### config.mk
export PLATFORM = ihp-sg13g2
export DESIGN_NAME = mux_nto1_rr_flat
export DESIGN_NICKNAME = d
export VERILOG_FILES = /design/src/rtl/mux_nto1_rr_pkg.sv /design/src/rtl/mux_nto1_rr_if.sv /design/src/rtl/mux_nto1_rr_arbiter.sv /design/src/rtl/mux_nto1_rr.sv /design/src/flat_wrapper.sv
export SDC_FILE = /design/constraint.sdc
export NUM_CORES = 1
export LEC_CHECK = 0
export BUFFER_PORTS_ARGS = -buffer_cell sg13g2_buf_4
export CORE_AREA = 18 18 81 84
export CTS_CLUSTER_SIZE = 4
export DETAILED_ROUTE_END_ITERATION = 7
export DIE_AREA = 0 0 99 102
export PLACE_DENSITY = 0.91
export SYNTH_ARGS = -nofsm -noshare
export SYNTH_HDL_FRONTEND = slang
export SYNTH_HIERARCHICAL = 1
export SYNTH_SLANG_ARGS = --single-unit
### constraint.sdc
create_clock -name clk -period 2.59 [get_ports clk]
set_input_delay 0.259 -clock clk [delete_from_list [all_inputs] [get_ports clk]]
set_output_delay 0.259 -clock clk [all_outputs]
set_load 0.01 [all_outputs]
### src/rtl/mux_nto1_rr_pkg.sv
// Shared defaults and mode encodings for the N:1 registered round-robin mux.
package mux_pkg;

    localparam int unsigned N_DEFAULT = 4;
    localparam int unsigned W_DEFAULT = 8;

    localparam logic MODE_STATIC = 1'b0;
    localparam logic MODE_RR     = 1'b1;

endpackage

### src/rtl/mux_nto1_rr_if.sv
// Producer-side valid/ready bundle plus the registered consumer channel of mux_nto1_rr.
interface mux_nto1_rr_if
    import mux_pkg::*;
#(
    parameter int unsigned N = N_DEFAULT,
    parameter int unsigned W = W_DEFAULT
) ();

    localparam int unsigned SELW = $clog2(N);

    logic [N-1:0]    in_valid;
    logic [N*W-1:0]  in_data;
    logic [N-1:0]    in_ready;
    logic            out_valid;
    logic [W-1:0]    out_data;
    logic [SELW-1:0] out_ch;
    logic            out_ready;

    modport master (
        output in_valid, in_data, out_ready,
        input  in_ready, out_valid, out_data, out_ch
    );

    modport slave (
        input  in_valid, in_data, out_ready,
        output in_ready, out_valid, out_data, out_ch
    );

endinterface

### src/rtl/mux_nto1_rr_arbiter.sv
// Round-robin arbiter: searches req starting at ptr, and moves ptr past the winner on advance.
module rr_arbiter
    import mux_pkg::*;
#(
    parameter  int unsigned N    = N_DEFAULT,
    localparam int unsigned SELW = $clog2(N)
) (
    input  logic            clk,
    input  logic            rst_n,
    input  logic [N-1:0]    req,
    input  logic            advance,
    output logic [N-1:0]    grant_onehot,
    output logic [SELW-1:0] grant_idx,
    output logic            grant_vld
);

    logic [SELW-1:0] ptr;
    logic [SELW-1:0] ptr_nxt;
    int unsigned     j;

    // First requester in the order ptr, ptr+1, ..., N-1, 0, ..., ptr-1.
    always_comb begin
        grant_onehot = '0;
        grant_idx    = '0;
        grant_vld    = 1'b0;
        j            = 0;
        for (int unsigned k = 0; k < N; k++) begin
            j = (32'(ptr) + k) % N;
            if (!grant_vld && req[SELW'(j)]) begin
                grant_vld                 = 1'b1;
                grant_idx                 = SELW'(j);
                grant_onehot[SELW'(j)]    = 1'b1;
            end
        end
    end

    always_comb begin
        ptr_nxt = ptr;
        if (advance && grant_vld) begin
            ptr_nxt = (grant_idx == SELW'(N - 1)) ? '0 : grant_idx + SELW'(1);
        end
    end

    always_ff @(posedge clk or negedge rst_n) begin
        if (!rst_n) begin
            ptr <= '0;
        end else begin
            ptr <= ptr_nxt;
        end
    end

endmodule

### src/rtl/mux_nto1_rr.sv
// N-input registered mux with valid/ready per channel; static select or round-robin arbitration.
module mux_nto1_rr
    import mux_pkg::*;
#(
    parameter  int unsigned N    = N_DEFAULT,
    parameter  int unsigned W    = W_DEFAULT,
    localparam int unsigned SELW = $clog2(N)
) (
    input  logic            clk,
    input  logic            rst_n,
    input  logic            mode,
    input  logic [SELW-1:0] sel,
    mux_nto1_rr_if.slave    bus
);

    logic            load_en;
    logic            transfer;
    logic            static_vld;
    logic [N-1:0]    static_onehot;
    logic            rr_vld;
    logic [N-1:0]    rr_onehot;
    logic [SELW-1:0] rr_idx;
    logic            grant_vld;
    logic [N-1:0]    grant_onehot;
    logic [SELW-1:0] grant;
    logic [W-1:0]    grant_data;

    logic            out_valid_q;
    logic [W-1:0]    out_data_q;
    logic [SELW-1:0] out_ch_q;

    assign load_en = !out_valid_q || bus.out_ready;

    // Static path: a sel with no matching channel (sel >= N) never grants.
    always_comb begin
        static_vld    = 1'b0;
        static_onehot = '0;
        for (int unsigned i = 0; i < N; i++) begin
            if (sel == SELW'(i) && bus.in_valid[i]) begin
                static_vld       = 1'b1;
                static_onehot[i] = 1'b1;
            end
        end
    end

    rr_arbiter #(.N(N)) u_arb (
        .clk          (clk),
        .rst_n        (rst_n),
        .req          (bus.in_valid),
        .advance      ((mode == MODE_RR) && transfer),
        .grant_onehot (rr_onehot),
        .grant_idx    (rr_idx),
        .grant_vld    (rr_vld)
    );

    always_comb begin
        grant_vld    = static_vld;
        grant_onehot = static_onehot;
        grant        = sel;
        if (mode == MODE_RR) begin
            grant_vld    = rr_vld;
            grant_onehot = rr_onehot;
            grant        = rr_idx;
        end
    end

    assign transfer     = load_en && grant_vld;
    assign bus.in_ready = load_en ? grant_onehot : '0;

    always_comb begin
        grant_data = '0;
        for (int unsigned i = 0; i < N; i++) begin
            if (grant == SELW'(i)) begin
                grant_data = bus.in_data[i*W +: W];
            end
        end
    end

    // Output register: load on transfer, otherwise drain when consumed; data/ch hold.
    always_ff @(posedge clk or negedge rst_n) begin
        if (!rst_n) begin
            out_valid_q <= 1'b0;
            out_data_q  <= '0;
            out_ch_q    <= '0;
        end else if (transfer) begin
            out_valid_q <= 1'b1;
            out_data_q  <= grant_data;
            out_ch_q    <= grant;
        end else if (bus.out_ready) begin
            out_valid_q <= 1'b0;
        end
    end

    assign bus.out_valid = out_valid_q;
    assign bus.out_data  = out_data_q;
    assign bus.out_ch    = out_ch_q;

endmodule

### src/flat_wrapper.sv
// flat-port wrapper written by rule: the top's interface ports become plain ports
module mux_nto1_rr_flat import mux_pkg::*;
#(
    parameter  int unsigned N    = N_DEFAULT,
    parameter  int unsigned W    = W_DEFAULT,
    localparam int unsigned SELW = $clog2(N)
)
  (clk, rst_n, mode, sel, bus_in_valid, bus_in_data, bus_out_ready, bus_in_ready, bus_out_valid, bus_out_data, bus_out_ch);
  mux_nto1_rr_if #(.N(N), .W(W)) bus_i ();
  input  logic clk;
  input  logic rst_n;
  input  logic mode;
  input  logic [SELW-1:0] sel;
  input wire logic [$bits(bus_i.in_valid)-1:0] bus_in_valid;
  input wire logic [$bits(bus_i.in_data)-1:0] bus_in_data;
  input wire logic [$bits(bus_i.out_ready)-1:0] bus_out_ready;
  output wire logic [$bits(bus_i.in_ready)-1:0] bus_in_ready;
  output wire logic [$bits(bus_i.out_valid)-1:0] bus_out_valid;
  output wire logic [$bits(bus_i.out_data)-1:0] bus_out_data;
  output wire logic [$bits(bus_i.out_ch)-1:0] bus_out_ch;
  assign bus_i.in_valid = bus_in_valid;
  assign bus_i.in_data = bus_in_data;
  assign bus_i.out_ready = bus_out_ready;
  assign bus_in_ready = bus_i.in_ready;
  assign bus_out_valid = bus_i.out_valid;
  assign bus_out_data = bus_i.out_data;
  assign bus_out_ch = bus_i.out_ch;
  mux_nto1_rr #(.N(N), .W(W)) u_core (.clk(clk), .rst_n(rst_n), .mode(mode), .sel(sel), .bus(bus_i));
endmodule
==> impl_metrics.env, run 1 <==
export IMPL_globalplace_congestion=0.564
export IMPL_synth_area_sq_um=1810
export IMPL_pre_cts_slack_ns=0.992
export IMPL_diodes=0
export IMPL_fmax_mhz=624
export IMPL_synth_area_per_cell_sq_um=19.5
export IMPL_grt_max_degree=9
export IMPL_fin_ws_ns=0.988
export IMPL_cts_hold_buffers=0
export IMPL_endpoint_kind="output port"
export IMPL_die_h_um=102
export IMPL_cts_resized=0
export IMPL_required_ns=2.33
export IMPL_numCtsBuffers=3
export IMPL_fin_setup_tns_ns=0
export IMPL_n_fill_cell=186
export IMPL_row_count=17
export IMPL_drt_iter0_markers=92
export IMPL_die_area_sq_um=10100
export IMPL_firstDrtPassIters=4
export IMPL_ir_drop_mv=1.49
export IMPL_drc=0
export IMPL_ant_nets=0
export IMPL_dp_hpwl_um=3860
export IMPL_critPathLaunchType="register"
export IMPL_grt_pass1_vias=992
export IMPL_routed_wl_um=4330
export IMPL_layout_commonest_cell="buf_4"
export IMPL_drive_above_1_share_pct=41.4
export IMPL_dr_total_vias=928
export IMPL_grt_ovfl_total=0
export IMPL_insertion_delay_ns=0.17
export IMPL_finalSetupViolCount=0
export IMPL_initial_utilization_pct=45.2
export IMPL_slew_viol_final=0
export IMPL_rsz0062_at_grt="false"
export IMPL_fp_coreArea_sq_um=4010
export IMPL_worst_pin_slew_ns=0.278
export IMPL_cts_reportedPaths_clkPinSlew_ns=0.07
export IMPL_dr_wl_metal4_um=130
export IMPL_synth_nets=135
export IMPL_layout_min_cycle_time_ns=1.60
export IMPL_grt_pass1_wl_um=6670
export IMPL_syn_inst=93
export IMPL_min_path_type="input pin to asynchronous set/reset pin"
export IMPL_worst_path_max_fanout=8
export IMPL_post_cts_repair_setup_buffers=0
export IMPL_yosysSeqAreaShare_pct=35.2
export IMPL_status="finished, final reports clean"
export IMPL_cts_sinks=13
export IMPL_vias_per_cell=5.91
export IMPL_max_slew_margin_rel_pct=88.9
export IMPL_synthDistinctLibCells=24
export IMPL_leakagePower_nw=112
export IMPL_arrival_ns=1.34
export IMPL_die_x_um=99
export IMPL_wl_metal3_um=1940
export IMPL_portBuffers=56
export IMPL_powerDensity_nw_per_um2=301
export IMPL_finalHoldViolCount=0
export IMPL_cts_root_buf="buf_2"
export IMPL_cts_tree="done"
export IMPL_wl_per_cell_um=27.6
export IMPL_track_usage_pct=6.03
export IMPL_wl_metal2_um=2270
export IMPL_finalNonFillerCells=157
export IMPL_ctsLongestPathBuffers=2
export IMPL_antenna_found_initial=0
export IMPL_area_delta_synth_final_pct=44.4
export IMPL_fin_skew_ns=0.00506
export IMPL_nWellTaps=0
export IMPL_synth_seq_cells=13
export IMPL_fin_nets=200
export IMPL_ios=57
export IMPL_yosys_warnings=5
export IMPL_critPathKind="register to output port"
export IMPL_period_share_pct=61.9
export IMPL_dp_cells=153
export IMPL_mostFrequentLayoutCells="buf_4 (56), dfrbpq_1 (13), mux2_1 (11)"
export IMPL_drv_fanout=0
export IMPL_cap_violations=0
export IMPL_cts_max_level=1
cell families after synthesis:
logic type	share of synthesized area (%)
mux	31.1
compound gates	12.1
simple gates	14.3
flops	35.2
buf+inv	7.32
cell usage after synthesis (all sizes together):
cell type / instances / area [sq um]
dfrbpq: 13 / 637
mux2: 12 / 220
mux4: 9 / 343
inv: 7 / 39.9
nor2: 7 / 50.8
a21oi: 6 / 65.3
nand2: 6 / 43.5
nor2b: 5 / 49.0
a221oi: 4 / 58.1
a22oi: 4 / 43.4
nand2b: 4 / 36.3
buf: 3 / 92.5
o21ai: 3 / 27.2
a21o: 2 / 25.4
nand3: 2 / 18.1
nor3: 2 / 18.1
or2: 2 / 18.1
and2: 1 / 9.07
or4: 1 / 16.3
per-stage QoR:
| step | hold slack, ns | util, % | total power, W | area, sq um |
|---|---|---|---|---|
| after floorplan | 0.325 | - | 0.000586 | 1810 |
| after CTS | 0.280 | 65.2 | 0.000791 | 2610 |
| after global routing | 0.265 | 65.2 | 0.000833 | 2610 |
| after global placement | 0.311 | 64.4 | 0.000719 | 2580 |
| after detailed placement | 0.312 | 64.4 | 0.000729 | 2580 |
| final | 0.280 | 65.2 | 0.000788 | 2610 |
registers in the layout (all words and copies together), names as in the netlist:
name and count:
u_core/u_arb/ptr 2, u_core/bus.out_valid 1, u_core/bus.out_ch 2, u_core/bus.out_data 8
cell type report:
type                    instances  area, sq um  share of cell area, %
clock buffers                   3         27.2                   1.04
clock inverters                 1         5.44                  0.208
inverters                       7         39.9                   1.53
multi-input cells              70         1040                   39.8
flip-flops and latches         13          637                   24.4
repair buffers                 63          864                   33.0
power breakdown:
part	switching [W]	internal (W)	total (W)
clock	0.0000395	0.0000244	0.0000640
sequential	0.0000288	0.000360	0.000389
combinational	0.000125	0.000210	0.000335
total	0.000194	0.000594	0.000788
worst max-delay path: stages (launching register included):
cell,delay (ns)
dfrbpq_1,0.21
buf_1,0.16
inv_1,0.10
a221oi_1,0.11
o21ai_1,0.13
nor3_1,0.15
nand2_1,0.08
a21oi_1,0.09
buf_4,0.12
routing by layer:
layer   vias up  part of all wire [%]  GRT usage (%)
Metal5        -                     0              0
Metal4        0                   3.0          0.188
Metal3       38                    45           8.88
Metal2      393                    52           15.7
Metal1      497                     -              -
final timing paths:
kind / start / slack [ns] / cells past startpoint / endpoint
hold reg to reg: u_core/bus.out_data[6] / 0.33 / 1 / u_core/bus.out_data[6]
hold / removal: rst_n / 0.28 / 1 / u_core/bus.out_data[5]
setup reg to reg: u_core/u_arb/ptr[1] / 1.10 / 8 / u_core/bus.out_data[2]
min in group clk: u_core/bus.out_data[6] / 0.33 / 1 / u_core/bus.out_data[6]
setup / recovery: u_core/u_arb/ptr[1] / 0.99 / 8 / bus_in_ready[3]
max in group asynchronous: rst_n / 2.00 / 2 / u_core/bus.out_data[3]
No activity file was read; power rests on OpenSTA's default activity.
==> run 2, diff against run 1 <==
--- a/config.mk
+++ b/config.mk
@@ -6,11 +6,10 @@
 export NUM_CORES = 1
 export LEC_CHECK = 0
 export BUFFER_PORTS_ARGS = -buffer_cell sg13g2_buf_4
-export CORE_AREA = 18 18 81 84
+export CORE_UTILIZATION = 47
 export CTS_CLUSTER_SIZE = 4
 export DETAILED_ROUTE_END_ITERATION = 7
-export DIE_AREA = 0 0 99 102
-export PLACE_DENSITY = 0.91
+export PLACE_DENSITY = 0.92
 export SYNTH_ARGS = -nofsm -noshare
 export SYNTH_HDL_FRONTEND = slang
 export SYNTH_HIERARCHICAL = 1
==> constraint.sdc (replaced) <==
create_clock -name clk -period 1.51 [get_ports clk]
set_input_delay 0.151 -clock clk [delete_from_list [all_inputs] [get_ports clk]]
set_output_delay 0.151 -clock clk [all_outputs]
set_load 0.01 [all_outputs]
==> impl_metrics.env, run 2 (synthesis results as in run 1) <==
export IMPL_die_area_sq_um=9420
export IMPL_endpoint="bus_in_ready[3]"
export IMPL_finalHoldViolCount=0
export IMPL_crit_start="u_core/u_arb/ptr[0]"
export IMPL_netSwitchingPower_w=0.000351
export IMPL_track_usage_pct=7.32
export IMPL_drive_above_1_share_pct=42.7
export IMPL_powerDensity_nw_per_um2=525
export IMPL_largest_reg_flops=8
export IMPL_wl_per_cell_um=29.7
export IMPL_antenna_found_initial=0
export IMPL_dr_total_vias=982
export IMPL_fin_ws_ns=0.139
export IMPL_grt_max_degree=9
export IMPL_period_share_pct=90.8
export IMPL_ios=57
export IMPL_diodes=0
export IMPL_mostFrequentLayoutCells="buf_4 (56), dfrbpq_1 (12), mux2_1 (11)"
export IMPL_portBuffers=56
export IMPL_layout_commonest_cell="buf_4"
export IMPL_rrSetupSlack_ns=0.16
export IMPL_fin_nets=200
export IMPL_critPathLaunchType="register"
export IMPL_rsz0062_at_grt="false"
export IMPL_switching_share_pct=25.6
export IMPL_cts_tree="done"
export IMPL_status="finished, final reports clean"
export IMPL_routed_wl_um=4670
export IMPL_max_slew_margin_rel_pct=88.6
export IMPL_multi_input_area_sq_um=1040
export IMPL_cts_sinks=13
export IMPL_finalSetupViolCount=0
export IMPL_dp_hpwl_um=4170
export IMPL_fin_skew_ns=0.00111
export IMPL_slew_viol_final=0
export IMPL_insertion_delay_ns=0.18
export IMPL_worst_pin_slew_ns=0.286
export IMPL_area_delta_synth_final_pct=44.6
export IMPL_seq_area_sq_um=639
export IMPL_drc=0
export IMPL_grt_ovfl_total=0
export IMPL_initial_utilization_pct=48.7
export IMPL_fin_setup_tns_ns=0
export IMPL_worstRegToRegCells=7
export IMPL_design_area_sq_um=2620
export IMPL_pre_cts_slack_ns=0.118
export IMPL_arrival_ns=1.22
export IMPL_ctsLongestPathBuffers=2
export IMPL_ant_nets=0
export IMPL_cts_reportedPaths_clkPinSlew_ns=0.08
export IMPL_grt_pass1_wl_um=7290
export IMPL_fp_coreArea_sq_um=3720
export IMPL_cts_max_level=1
export IMPL_fmax_mhz=729
export IMPL_nWellTaps=0
export IMPL_vias_per_cell=6.25
export IMPL_drv_fanout=0
export IMPL_required_ns=1.36
export IMPL_grt_pass1_vias=987
export IMPL_globalplace_congestion=0.521
export IMPL_cts_hold_buffers=0
export IMPL_n_fill_cell=154
export IMPL_cts_root_buf="buf_2"
export IMPL_endpoint_kind="output port"
export IMPL_critPathKind="register to output port"
export IMPL_dpl_cell_area_sq_um=2580
export IMPL_die_h_um=97.1
export IMPL_numCtsBuffers=3
export IMPL_ir_drop_mv=3.38
export IMPL_die_x_um=97.1
export IMPL_r2r_start="u_core/u_arb/ptr[0]"
export IMPL_seqPwrFrac_pct=49.0
export IMPL_cap_violations=0
export IMPL_internal_power_w=0.00102
export IMPL_leakagePower_nw=95.9
export IMPL_clock_power_share_pct=8.6
export IMPL_post_cts_repair_setup_buffers=0
export IMPL_layout_min_cycle_time_ns=1.37
export IMPL_row_count=16
export IMPL_worst_path_max_fanout=6
export IMPL_firstDrtPassIters=4
export IMPL_rr_endpoint="u_core/bus.out_data[5]"
export IMPL_comb_power_share_pct=42.4
export IMPL_min_path_type="input pin to asynchronous set/reset pin"
export IMPL_drt_iter0_markers=78
export IMPL_cts_resized=0
[run 2: cell count changes in the layout (fill, tap and decap cells not counted)]
cell	before	now
buf_1	7	6
buf_2	3	4
dfrbpq_1	13	12
dfrbpq_2	0	1
[run 2: power by group through the flow]
stage	logic, W	registers, W	clock network [W]
after floorplan	0.000317	0.000688	0
after global placement	0.000563	0.000676	0
after detailed placement	0.000582	0.000681	0
after CTS	0.000584	0.000672	0.000119
after global routing	0.000625	0.000682	0.000136
final	0.000583	0.000674	0.000118
[run 2: final cells by class]
class                      count  share of cell area, %
sequential                    13                   24.4
clock inverter                 1                  0.208
timing repair buffer          63                   33.1
clock buffer                   3                   1.04
multi-input combinational     70                   39.8
inverter                       7                   1.52
[run 2: critical path, stage by stage (launching register included)]
cell	delay [ns]
dfrbpq_2	0.23
inv_2	0.06
a221oi_1	0.17
o21ai_1	0.12
nor3_1	0.14
nand2_1	0.09
a21oi_1	0.10
buf_4	0.12
[run 2: worst min path at each step]
stage	start	to	slack, ns	depth (start not counted)
2_1_floorplan	rst_n	u_core/bus.out_ch[0]	0.25	0
3_3_place_gp	u_core/bus.out_data[1]	u_core/bus.out_data[1]	0.31	1
3_5_place_dp	u_core/bus.out_data[0]	u_core/bus.out_data[0]	0.32	1
4_1_cts	rst_n	u_core/bus.out_data[5]	0.17	1
5_1_grt	rst_n	u_core/bus.out_data[5]	0.16	1
6_report	rst_n	u_core/bus.out_data[5]	0.18	1
[run 2: routing by layer]
layer | vias up | wire length, um | GRT usage, %
Metal1 | 501 | - | -
Metal2 | 439 | 2410 | 19.7
Metal3 | 40 | 2050 | 10.6
Metal4 | 2 | 178 | 0.213
Metal5 | - | 36 | 0
[run 2: stage by stage]
stage               total power [W]  cells  utilization [%]  hold WS, ns
finish                      0.00137    157             70.5        0.176
global route                0.00144    157             70.5        0.155
CTS                         0.00138    157             70.4        0.172
detailed placement          0.00126    153             69.5        0.316
global placement            0.00124    153             69.5        0.311
floorplan                   0.00101     93                -        0.248
